[config.mk]
export PLATFORM = asap7
export DESIGN_NAME = seq_restoring_divider
export DESIGN_NICKNAME = d
export VERILOG_FILES = /design/src/rtl/seq_restoring_divider_pkg.sv /design/src/rtl/seq_restoring_divider_cla_subtractor.sv /design/src/rtl/seq_restoring_divider.sv
export SDC_FILE = /design/constraint.sdc
export NUM_CORES = 1
export LEC_CHECK = 0
export ABC_AREA = 1
export ABC_CLOCK_PERIOD_IN_PS = 365
export BUFFER_PORTS_ARGS = -buffer_cell BUFx2_ASAP7_75t_R
export CORE_AREA = 1 1 10.5 10.7
export CORNER = BC
export CTS_BUF_LIST = BUFx2_ASAP7_75t_R
export DETAILED_ROUTE_END_ITERATION = 10
export DIE_AREA = 0 0 11.5 11.7
export PLACE_DENSITY = 0.74
export RECOVER_POWER = 100
export SYNTH_ARGS = -nofsm -noshare
export SYNTH_HDL_FRONTEND = slang
export SYNTH_HIERARCHICAL = 1
export SYNTH_MINIMUM_KEEP_SIZE = 0
export SYNTH_SLANG_ARGS = --single-unit
[constraint.sdc]
# times in ps, capacitances in fF
create_clock -name clk -period 365 [get_ports clk]
set_input_delay 109.5 -clock clk [delete_from_list [all_inputs] [get_ports clk]]
set_output_delay 109.5 -clock clk [all_outputs]
set_load 5 [all_outputs]
[src/rtl/seq_restoring_divider_pkg.sv]
`default_nettype none
// ============================================================================
//  Module      : seq_restoring_divider_pkg
//  Description : Shared types and helpers for the sequential restoring divider
//  Revision    : 1.0 - initial release
// ============================================================================
package seq_restoring_divider_pkg;

    // Controller states of the divider
    typedef enum logic [1:0] {
        ST_IDLE = 2'd0,
        ST_RUN  = 2'd1,
        ST_DONE = 2'd2
    } state_t;

    // Iteration counter width: ceiling log2 of the operand width
    function automatic int cnt_width(input int width);
        return (width < 2) ? 1 : $clog2(width);
    endfunction

endpackage
`default_nettype wire

[src/rtl/seq_restoring_divider_cla_subtractor.sv]
`default_nettype none
// ============================================================================
//  Module      : cla_subtractor
//  Description : Combinational a - b computed as a + ~b + 1 with a parallel
//                -prefix generate/propagate carry network. borrow_n is the
//                carry-out: 1 means a >= b.
//  Revision    : 1.0 - initial release
// ============================================================================
module cla_subtractor #(
    parameter int WIDTH = 9
) (
    input  logic [WIDTH-1:0] a,
    input  logic [WIDTH-1:0] b,
    output logic [WIDTH-1:0] diff,
    output logic             borrow_n
);

    localparam int c_LEVELS = (WIDTH < 2) ? 1 : $clog2(WIDTH);

    logic [WIDTH-1:0] w_g0;
    logic [WIDTH-1:0] w_p0;
    logic [WIDTH-1:0] w_gk [0:c_LEVELS];
    logic [WIDTH-1:0] w_pk [0:c_LEVELS];
    logic [WIDTH-1:0] w_carry;
    logic             w_unused_p;

    // Prefix tree: after the last level w_gk[i] is the carry out of bit i,
    // with the constant carry-in of 1 folded into bit 0 at the base.
    always_comb begin
        w_g0    = a & ~b;
        w_p0    = a ^ ~b;
        w_gk[0] = w_g0;
        w_gk[0][0] = w_g0[0] | w_p0[0];
        w_pk[0] = w_p0;
        for (int k = 1; k <= c_LEVELS; k++) begin
            for (int i = 0; i < WIDTH; i++) begin
                if (i >= (1 << (k - 1))) begin
                    w_gk[k][i] = w_gk[k-1][i] | (w_pk[k-1][i] & w_gk[k-1][i - (1 << (k - 1))]);
                    w_pk[k][i] = w_pk[k-1][i] & w_pk[k-1][i - (1 << (k - 1))];
                end else begin
                    w_gk[k][i] = w_gk[k-1][i];
                    w_pk[k][i] = w_pk[k-1][i];
                end
            end
        end
        w_carry  = {w_gk[c_LEVELS][WIDTH-2:0], 1'b1};
        diff     = w_p0 ^ w_carry;
        borrow_n = w_gk[c_LEVELS][WIDTH-1];
    end

    // Final-level group propagates have no consumer
    assign w_unused_p = ^w_pk[c_LEVELS];

endmodule
`default_nettype wire

[src/rtl/seq_restoring_divider.sv]
`default_nettype none
// ============================================================================
//  Module      : seq_restoring_divider
//  Description : Iterative unsigned restoring divider, one quotient bit per
//                clock, start/busy/done handshake. Trial subtraction via
//                cla_subtractor.
//  Revision    : 1.0 - initial release
// ============================================================================
module seq_restoring_divider
    import seq_restoring_divider_pkg::*;
#(
    parameter int WIDTH = 8
) (
    input  logic             clk,
    input  logic             rst_n,
    input  logic             start,
    input  logic [WIDTH-1:0] dividend,
    input  logic [WIDTH-1:0] divisor,
    output logic             busy,
    output logic             done,
    output logic [WIDTH-1:0] quotient,
    output logic [WIDTH-1:0] remainder,
    output logic             div_by_zero
);

    localparam int                 c_CNT_W    = cnt_width(WIDTH);
    localparam logic [c_CNT_W-1:0] c_CNT_LAST = c_CNT_W'(WIDTH - 1);

    state_t             r_state;
    state_t             w_state_nxt;
    logic               w_accept;

    // Partial remainder; its MSB is always 0 between iterations since R < divisor
    logic [WIDTH:0]     r_rem;
    // Dividend shifts out of the top while quotient bits shift in at the bottom
    logic [WIDTH-1:0]   r_dvd;
    logic [WIDTH-1:0]   r_dvs;
    logic [c_CNT_W-1:0] r_cnt;
    logic               r_dbz;

    logic [WIDTH:0]     w_shift;
    logic [WIDTH:0]     w_diff;
    logic               w_no_borrow;
    logic               w_unused_msb;

    assign w_shift      = {r_rem[WIDTH-1:0], r_dvd[WIDTH-1]};
    assign w_unused_msb = r_rem[WIDTH];

    cla_subtractor #(
        .WIDTH (WIDTH + 1)
    ) u_sub (
        .a        (w_shift),
        .b        ({1'b0, r_dvs}),
        .diff     (w_diff),
        .borrow_n (w_no_borrow)
    );

    // State register
    always_ff @(posedge clk or negedge rst_n) begin
        if (!rst_n) begin
            r_state <= ST_IDLE;
        end else begin
            r_state <= w_state_nxt;
        end
    end

    // Next-state, handshake outputs and start acceptance
    always_comb begin
        w_state_nxt = r_state;
        w_accept    = 1'b0;
        busy        = 1'b0;
        done        = 1'b0;
        case (r_state)
            ST_IDLE: begin
                if (start) begin
                    w_accept    = 1'b1;
                    w_state_nxt = (divisor == '0) ? ST_DONE : ST_RUN;
                end
            end
            ST_RUN: begin
                busy = 1'b1;
                if (r_cnt == '0) begin
                    w_state_nxt = ST_DONE;
                end
            end
            ST_DONE: begin
                done = 1'b1;
                if (start) begin
                    w_accept    = 1'b1;
                    w_state_nxt = (divisor == '0) ? ST_DONE : ST_RUN;
                end else begin
                    w_state_nxt = ST_IDLE;
                end
            end
            default: begin
                w_state_nxt = ST_IDLE;
            end
        endcase
    end

    // Operand capture and one restoring iteration per RUN cycle
    always_ff @(posedge clk or negedge rst_n) begin
        if (!rst_n) begin
            r_rem <= '0;
            r_dvd <= '0;
            r_dvs <= '0;
            r_cnt <= '0;
            r_dbz <= 1'b0;
        end else if (w_accept) begin
            r_dvs <= divisor;
            r_cnt <= c_CNT_LAST;
            if (divisor == '0) begin
                r_dvd <= '1;
                r_rem <= {1'b0, dividend};
                r_dbz <= 1'b1;
            end else begin
                r_dvd <= dividend;
                r_rem <= '0;
                r_dbz <= 1'b0;
            end
        end else if (r_state == ST_RUN) begin
            r_rem <= w_no_borrow ? w_diff : w_shift;
            r_dvd <= {r_dvd[WIDTH-2:0], w_no_borrow};
            if (r_cnt != '0) begin
                r_cnt <= r_cnt - c_CNT_W'(1);
            end
        end
    end

    assign quotient    = r_dvd;
    assign remainder   = r_rem[WIDTH-1:0];
    assign div_by_zero = r_dbz;

endmodule
`default_nettype wire

==> out/qor.yml, run 1 <==
period_minus_slack_ps: 309
path_cells: "BUFx3 > NAND2x1 > AND2x2 > INVx2 > AOI21x1"
cp_top_family: "simple AND/OR/NAND/NOR gates"
synth_area_um2: 38.0
final_core_util: 0.480
design_area_um2: 42.9
dr_wl_m3_um: 320
nets: 392
fill_cells: 506
status: "finished, final reports clean"
start_util: 0.425
io_pins: 38
routed_via_density: 6.13
fmax_mhz: 3240
wl_m4_um: 70
tritoncts: "built"
end_kind: "flop"
drt-m2-wl_um: 284
timing.setup.tns_ps: 0
clock_sinks: 30
grt_start_max_net_pins: 31
ir_drop_uv: 8310
slowest_delay_ps: 91
setup_viol: 0
grt_usage: 0.0668
min_path_type: "flop to flop"
syn_inst: 310
syn_avg_cell_area_um2: 0.122
ant_nets: 0
num_vias: 2702
synthToLayoutAreaGrowth_pct: 12.9
final-hold-violation-count: 0
insertion_delay_ps: 36
die_h_um: 11.7
routabilityCongestion: 0.530
tightest_slew_ps: 175
wire_per_inst_um: 1.57
antenna-diode-count: 0
root_buffer: "BUFx2"
slew_headroom: 0.454
p_per_area_mw_per_mm2: 31600
top_layer_used: "M5"
cts_setup_buffers: 0
final_common_cell: "INVx1"
cp.required_ps: 388
drt-total-wl_um: 692
path_buf_inv: 2
grt_pass1_vias: 2599
arrival_ps: 331
post_cts_resized: 0
die_w_um: 11.5
coreArea_um2: 89.3
multiInputGateArea_um2: 22.1
grt_pass1_wl_um: 1190
register_area_um2: 11.4
drt-initial-drc-count: 29
holdBufCountCts: 0
cp-start-kind: "flop"
portBuffers: 37
drive_gt1_frac: 0.208
ys_warn_count: 33
cts_buffer_depth: 2
fp-row-count: 35
cts_buffers: 5
drv_slew: 0
rsz0062_at_grt: "no"
slowest_stage: "NAND2x1"
drv_cap: 0
final_cell_mix: "INVx1 (51), AOI21x1 (44), BUFx2 (43)"
crit_fanout: 26
dr.pass1.iters: 2
placed_cell_area_um2: 42.6
drc: 0
grt_overflow: 0
htree_levels: 2
hpwl_um: 535
finalClockSkew_ps: 2.81
clk_transition_reported_paths_ps: 21
period_share: 0.846
power_leakage_uw: 0.0212
worstSetupPathType: "flop to flop"
die_area_um2: 135
worst paths after layout:
kind                                               from                      end  slack, ps  cells past startpoint
worst max-delay path             r_state[0]$_DFFE_PN0P_  quotient[5]$_DFFE_PN0P_         56                      5
worst min-delay path            div_by_zero$_DFFE_PN0P_  div_by_zero$_DFFE_PN0P_         39                      1
worst max register to register   r_state[0]$_DFFE_PN0P_  quotient[5]$_DFFE_PN0P_         56                      5
worst min register to register  div_by_zero$_DFFE_PN0P_  div_by_zero$_DFFE_PN0P_         39                      1
max in group asynchronous                         rst_n     r_dvs[0]$_DFFE_PN0P_        257                      1
min in group asynchronous                         rst_n  quotient[6]$_DFFE_PN0P_         89                      1
power breakdown:
part,total [uW],switching (uW),internal (uW)
Combinational,1020,601,423
Clock,60.4,40.9,19.4
Sequential,270,50.9,219
flip-flops by register name, summed over array words and instances, names as in the netlist:
signal and count:
quotient 8, r_dvs 8, r_rem 8, r_cnt 3, r_state 2, div_by_zero 1
per-stage QoR:
step                      total power (uW)  hold slack, ps  worst slack, ps  std cells
after floorplan                       1220            37.0             94.2        340
after global placement                1290            38.5              106        435
after detailed placement              1300            38.8              104        435
after CTS                             1360            38.8             86.1        441
after global routing                  1420            39.9             48.5        441
final                                 1350            38.7             56.4        441
final cells by class:
class / count / share of cell area
multi-input combinational: 206 / 0.515
sequential: 30 / 0.265
tap: 70 / 0.0476
clock buffer: 5 / 0.00851
timing repair buffer: 40 / 0.0687
inverter: 57 / 0.0609
clock inverter: 1 / 0.00136
tie: 32 / 0.0327
metal layers:
metal,global-route usage,up-vias
M5,0.0136,0
M3,0.131,146
M4,0.0209,18
M6,0,0
M2,0.161,1480
M7,0,-
M1,-,1058
No activity file was read; power rests on OpenSTA's default activity.
==> run 2: changes to the inputs <==
--- a/config.mk
+++ b/config.mk
@@ -6,7 +6,7 @@
 export NUM_CORES = 1
 export LEC_CHECK = 0
 export ABC_AREA = 1
-export ABC_CLOCK_PERIOD_IN_PS = 365
+export ABC_CLOCK_PERIOD_IN_PS = 300
 export BUFFER_PORTS_ARGS = -buffer_cell BUFx2_ASAP7_75t_R
 export CORE_AREA = 1 1 10.5 10.7
 export CORNER = BC
==> constraint.sdc (replaced) <==
# times in ps, capacitances in fF
create_clock -name clk -period 300 [get_ports clk]
set_input_delay 90 -clock clk [delete_from_list [all_inputs] [get_ports clk]]
set_output_delay 90 -clock clk [all_outputs]
set_load 5 [all_outputs]
==> run 2 against run 1 <==
Against the previous run: final area grew 0.24%; power rose by 22%; sequential cell count unchanged; register-to-register slack lost 34 ps; non-clock buffer count rose by 1; routed wire length rose by 1.7%; final cell count is 0.23% higher; critical path depth rose by 1; fmax is 11% higher; sequential share of layout area shrank 0.063 points; sequential power increased by 21%; highest routed layer unchanged.
==> out/qor.yml, run 2 (synthesis results as in run 1) <==
status: "finished, final reports clean"
slowest_delay_ps: 54  # -37 ps
crit_fanout: 25  # -3.8%
path_cells: "BUFx2 > NAND2x1 > BUFx2 > INVx2 > NAND2x1 > OAI21x1"
timing.setup.tns_ps: 0  # unchanged
root_buffer: "BUFx2"
fmax_mhz: 3600  # +11%
design_area_um2: 43.0  # +0.24%
start_util: 0.425  # unchanged
drv_slew: 0  # unchanged
period_minus_slack_ps: 278  # -31.0 ps
routed_via_density: 6.01  # -2.0%
coreArea_um2: 89.3  # unchanged
insertion_delay_ps: 37  # about the same
r2r_slack_ps: 22  # -34 ps
clock_sinks: 30  # unchanged
final_core_util: 0.481  # +0.00114
worstSetupPathType: "flop to flop"
io_pins: 38  # unchanged
die_w_um: 11.5  # unchanged
period_share: 0.925  # +0.0799
setup_viol: 0  # unchanged
r2r-end: "div_by_zero$_DFFE_PN0P_"
htree_levels: 2  # unchanged
routabilityCongestion: 0.527  # -0.55%
post_cts_resized: 0  # unchanged
die_h_um: 11.7  # unchanged
num_vias: 2655  # -1.7%
drt-initial-drc-count: 59  # +100%
final-hold-violation-count: 0  # unchanged
cts_buffers: 5  # unchanged
cp.required_ps: 332  # -55 ps
timing.hold.ws_ps: 38.8  # +0.130 ps
drc: 0  # unchanged
slew_headroom: 0.668  # +0.214
final_cell_mix: "INVx1 (52), BUFx2 (45), AOI21x1 (44)"
rsz0062_at_grt: "no"
clk_transition_reported_paths_ps: 22  # about the same
placed_cells: 436  # +0.23%
cp-start-kind: "flop"
crit_path_end: "div_by_zero$_DFFE_PN0P_"
holdBufCountCts: 0  # unchanged
drive_gt1_frac: 0.210  # +0.00213
tritoncts: "built"
portBuffers: 37  # unchanged
min_path_type: "flop to flop"
fill_cells: 494  # -2.4%
grt_start_max_net_pins: 31  # unchanged
finalClockSkew_ps: 3.21  # +0.391 ps
end_kind: "flop"
hpwl_um: 545  # +1.8%
fp-row-count: 35  # unchanged
ant_nets: 0  # unchanged
slowest_stage: "BUFx2"
fin_cells: 442  # +0.23%
die_area_um2: 135  # unchanged
arrival_ps: 310  # -21 ps
final_common_cell: "INVx1"
nets: 393  # +0.26%
ff2ff_path_depth: 6  # +1
power_leakage_uw: 0.0213  # +0.46%
synthToLayoutAreaGrowth_pct: 13.1
antenna-diode-count: 0  # unchanged
cts_buffer_depth: 2  # unchanged
crit_path_start: "r_state[0]$_DFFE_PN0P_"
regToRegStartpoint: "r_state[0]$_DFFE_PN0P_"
ir_drop_uv: 6900  # -17%
p_per_area_mw_per_mm2: 38300  # +21%
grt_pass1_wl_um: 1180  # -0.75%
grt_usage: 0.0662  # -0.000640
grt_overflow: 0  # unchanged
dr.pass1.iters: 2  # unchanged
drv_cap: 0  # unchanged
placed_cell_area_um2: 42.8  # +0.34%
drt-total-wl_um: 704  # +1.7%
grt_pass1_vias: 2616  # +0.65%
wire_per_inst_um: 1.59  # +1.5%
cts_setup_buffers: 0  # unchanged
tightest_slew_ps: 106  # -68.4 ps
## run 2: metal layers
layer / wire length [um] / up-vias / global-route usage
M3: 332 / 119 / 0.129
M6: 0 / 0 / 0
M1: - / 1060 / -
M2: 291 / 1457 / 0.157
M4: 62 / 19 / 0.0223
M5: 17 / 0 / 0.0152
M7: 0 / - / 0
## run 2: worst max-delay path, delay by kind of cell (launching register included)
family	cells	cell delay, ps
AOI/OAI and AO/OA	1	12
buffers and inverters	3	121
DFF	1	53
and+or+nand+nor	2	78
## run 2: worst min-delay path by stage
stage                                 start                 endpoint  slack (ps)  depth (start not counted)
detailed placement  div_by_zero$_DFFE_PN0P_  div_by_zero$_DFFE_PN0P_          39                          1
global placement    div_by_zero$_DFFE_PN0P_  div_by_zero$_DFFE_PN0P_          39                          1
CTS                 div_by_zero$_DFFE_PN0P_  div_by_zero$_DFFE_PN0P_          40                          1
floorplan           div_by_zero$_DFFE_PN0P_  div_by_zero$_DFFE_PN0P_          37                          1
global route        div_by_zero$_DFFE_PN0P_  div_by_zero$_DFFE_PN0P_          41                          1
finish              div_by_zero$_DFFE_PN0P_  div_by_zero$_DFFE_PN0P_          39                          1
## run 2: final cells by class
| type | instances | area, um^2 | share of cell area |
|---|---|---|---|
| Clock buffer | 5 | 0.365 | 0.00849 |
| Clock inverter | 1 | 0.0583 | 0.00136 |
| Inverter | 57 | 2.60 | 0.0604 |
| Multi-Input combinational cell | 206 | 22.1 | 0.515 |
| Sequential cell | 30 | 11.4 | 0.265 |
| Tap cell | 70 | 2.04 | 0.0475 |
| Tie cell | 32 | 1.40 | 0.0326 |
| Timing Repair Buffer | 41 | 3.00 | 0.0699 |
## run 2: metrics by stage
| step | total power (uW) | setup slack [ps] |
|---|---|---|
| 3_5_place_dp | 1590 | 41.1 |
| 6_report | 1650 | 22.4 |
| 2_1_floorplan | 1480 | 29.2 |
| 3_3_place_gp | 1580 | 44.9 |
| 5_1_grt | 1720 | 13.8 |
| 4_1_cts | 1660 | 37.0 |
## run 2: power breakdown
group          switching (uW)  internal, uW  total, uW
sequential               62.0           266        328
combinational             732           512       1240
clock                    52.0          23.6       75.7
total                     846           801       1650
==> run 3: changes to the inputs <==
--- a/config.mk
+++ b/config.mk
@@ -5,15 +5,15 @@
 export SDC_FILE = /design/constraint.sdc
 export NUM_CORES = 1
 export LEC_CHECK = 0
-export ABC_AREA = 1
+export ABC_AREA = 0
 export ABC_CLOCK_PERIOD_IN_PS = 300
 export BUFFER_PORTS_ARGS = -buffer_cell BUFx2_ASAP7_75t_R
-export CORE_AREA = 1 1 10.5 10.7
+export CORE_AREA = 1 1 9.1 9.3
 export CORNER = BC
 export CTS_BUF_LIST = BUFx2_ASAP7_75t_R
 export DETAILED_ROUTE_END_ITERATION = 10
-export DIE_AREA = 0 0 11.5 11.7
-export PLACE_DENSITY = 0.74
+export DIE_AREA = 0 0 10.1 10.3
+export PLACE_DENSITY = 0.75
 export RECOVER_POWER = 100
 export SYNTH_ARGS = -nofsm -noshare
 export SYNTH_HDL_FRONTEND = slang
==> run 3 against run 2 <==
Against the previous run: final area decreased by 22%; routed wire length shrank 25%; first-iteration DRC count fell by 37%; register-to-register slack about the same; largest cell class unchanged; largest power group unchanged.
==> out/qor.yml, run 3 <==
cp-start-kind: "flop"
start_util: 0.425  # -0.000533
ant_nets: 0  # unchanged
htree_levels: 2  # unchanged
drt-initial-drc-count: 37  # -37%
slew_headroom: 0.696  # +0.0279
rsz0062_at_grt: "no"
synthToLayoutAreaGrowth_pct: 20.9
totalPowerFinal_uw: 1250  # -24%
dr.pass1.iters: 3  # +1
grt_start_max_net_pins: 31  # unchanged
period_minus_slack_ps: 278  # +0.334 ps
syn_avg_cell_area_um2: 0.141  # +15%
portBuffers: 37  # unchanged
insertion_delay_ps: 38  # about the same
io_pins: 38  # unchanged
status: "finished, final reports clean"
tightest_slew_ps: 97.4  # -8.94 ps
finalClockSkew_ps: 3.37  # +0.162 ps
drt-total-wl_um: 531  # -25%
die_w_um: 10.1  # -12%
final-hold-violation-count: 0  # unchanged
timing.setup.tns_ps: 0  # unchanged
ir_drop_uv: 5950  # -14%
grt.busiest_layer: "M2"
wire_per_inst_um: 1.62  # +2.0%
routed_via_density: 6.17  # +2.7%
clk_transition_reported_paths_ps: 22  # about the same
grt_pass1_vias: 1839  # -30%
grt_use_m3: 0.123  # -0.00609
syn_inst: 196  # -37%
use_m4: 0.0275  # +0.00513
ys_warn_count: 33  # unchanged
drv_slew: 0  # unchanged
fmax_mhz: 3600  # -0.12%
cts_buffers: 5  # unchanged
cp.required_ps: 333  # about the same
num_vias: 2018  # -24%
nets: 286  # -27%
final_common_cell: "BUFx2"
grt_usage: 0.0647  # -0.00145
root_buffer: "BUFx2"
hpwl_um: 434  # -20%
die_h_um: 10.3  # -12%
cts_setup_buffers: 0  # unchanged
holdBufCountCts: 0  # unchanged
register_area_um2: 11.4  # unchanged
period_share: 0.926  # +0.00111
power_leakage_uw: 0.0160  # -25%
fill_cells: 369  # -25%
grt_overflow: 0  # unchanged
routabilityCongestion: 0.534  # +1.3%
coreArea_um2: 65.2  # -27%
grt_pass1_wl_um: 849  # -28%
worstSetupPathType: "flop to flop"
antenna-diode-count: 0  # unchanged
die_area_um2: 104  # -23%
drive_gt1_frac: 0.371  # +0.161
tritoncts: "built"
p_per_area_mw_per_mm2: 37400  # -2.5%
synth_area_um2: 27.7  # -27%
crit_fanout: 17  # -32%
min_path_type: "flop to flop"
clock_sinks: 30  # unchanged
drc: 0  # unchanged
setup_viol: 0  # unchanged
use_m2: 0.146  # -0.0109
cts_buffer_depth: 2  # unchanged
final_cell_mix: "BUFx2 (44), INVx1 (38), DFFASRHQNx1 (30), TIEHIx1 (30), AO21x1 (22)"
arrival_ps: 311  # about the same
drv_cap: 0  # unchanged
post_cts_resized: 0  # unchanged
fp-row-count: 30  # -14%
multiInputGateArea_um2: 13.5  # -39%
end_kind: "flop"
==> run 3: path summary, 6_finish.rpt <==
kind	slack [ps]	endpoint	from	cells past startpoint
min in group asynchronous	64	r_cnt[0]$_DFFE_PN0P_	rst_n	1
hold reg to reg	41	r_cnt[2]$_DFFE_PN0P_	r_cnt[2]$_DFFE_PN0P_	1
max in group asynchronous	214	r_rem[5]$_DFFE_PN0P_	rst_n	1
setup reg to reg	22	r_rem[2]$_DFFE_PN0P_	r_rem[1]$_DFFE_PN0P_	11
setup / recovery	22	r_rem[2]$_DFFE_PN0P_	r_rem[1]$_DFFE_PN0P_	11
hold / removal	41	r_cnt[2]$_DFFE_PN0P_	r_cnt[2]$_DFFE_PN0P_	1
==> run 3: metrics by stage <==
stage          cells  utilization  hold WS, ps  setup slack [ps]  cell area (um^2)
5_1_grt          327        0.513         42.1              14.0              33.4
3_3_place_gp     319        0.507         41.0              38.3              33.0
3_5_place_dp     319        0.507         41.2              35.5              33.0
2_1_floorplan    226            -         39.3              21.5              29.0
6_report         327        0.513         41.0              22.1              33.4
4_1_cts          327        0.515         41.1              30.6              33.6
==> run 3: metal layers <==
layer	vias up	wire, um
M6	0	0
M2	1085	202
M5	0	18
M4	20	52
M3	134	257
M1	779	-
M7	-	0
==> run 3: worst max-delay path, cell delays in order (launching register included) <==
cell         delay [ps]
DFFASRHQNx1          49
INVx1                21
INVx1                15
OA211x2              25
AO211x2              20
OA211x2              23
AO21x1               17
NAND2x1               9
BUFx2                33
NOR2x1               12
AO21x1               17
AO222x2              29
==> run 3: area by class of cell <==
| class | count | share of cell area |
|---|---|---|
| Inverter | 42 | 0.0588 |
| Multi-Input combinational cell | 116 | 0.405 |
| Timing Repair Buffer | 39 | 0.0850 |
| Clock buffer | 5 | 0.0109 |
| Tie cell | 32 | 0.0418 |
| Clock inverter | 3 | 0.00610 |
| Tap cell | 60 | 0.0523 |
| Sequential cell | 30 | 0.340 |
==> run 3: where the power goes <==
| part | total, uW | leakage, uW | internal [uW] | switching [uW] |
|---|---|---|---|---|
| registers | 295 | 0.00346 | 254 | 41.6 |
| clock network | 83.2 | 0.000348 | 26.7 | 56.5 |
| logic | 871 | 0.0122 | 440 | 431 |
| total | 1250 | 0.0160 | 721 | 529 |
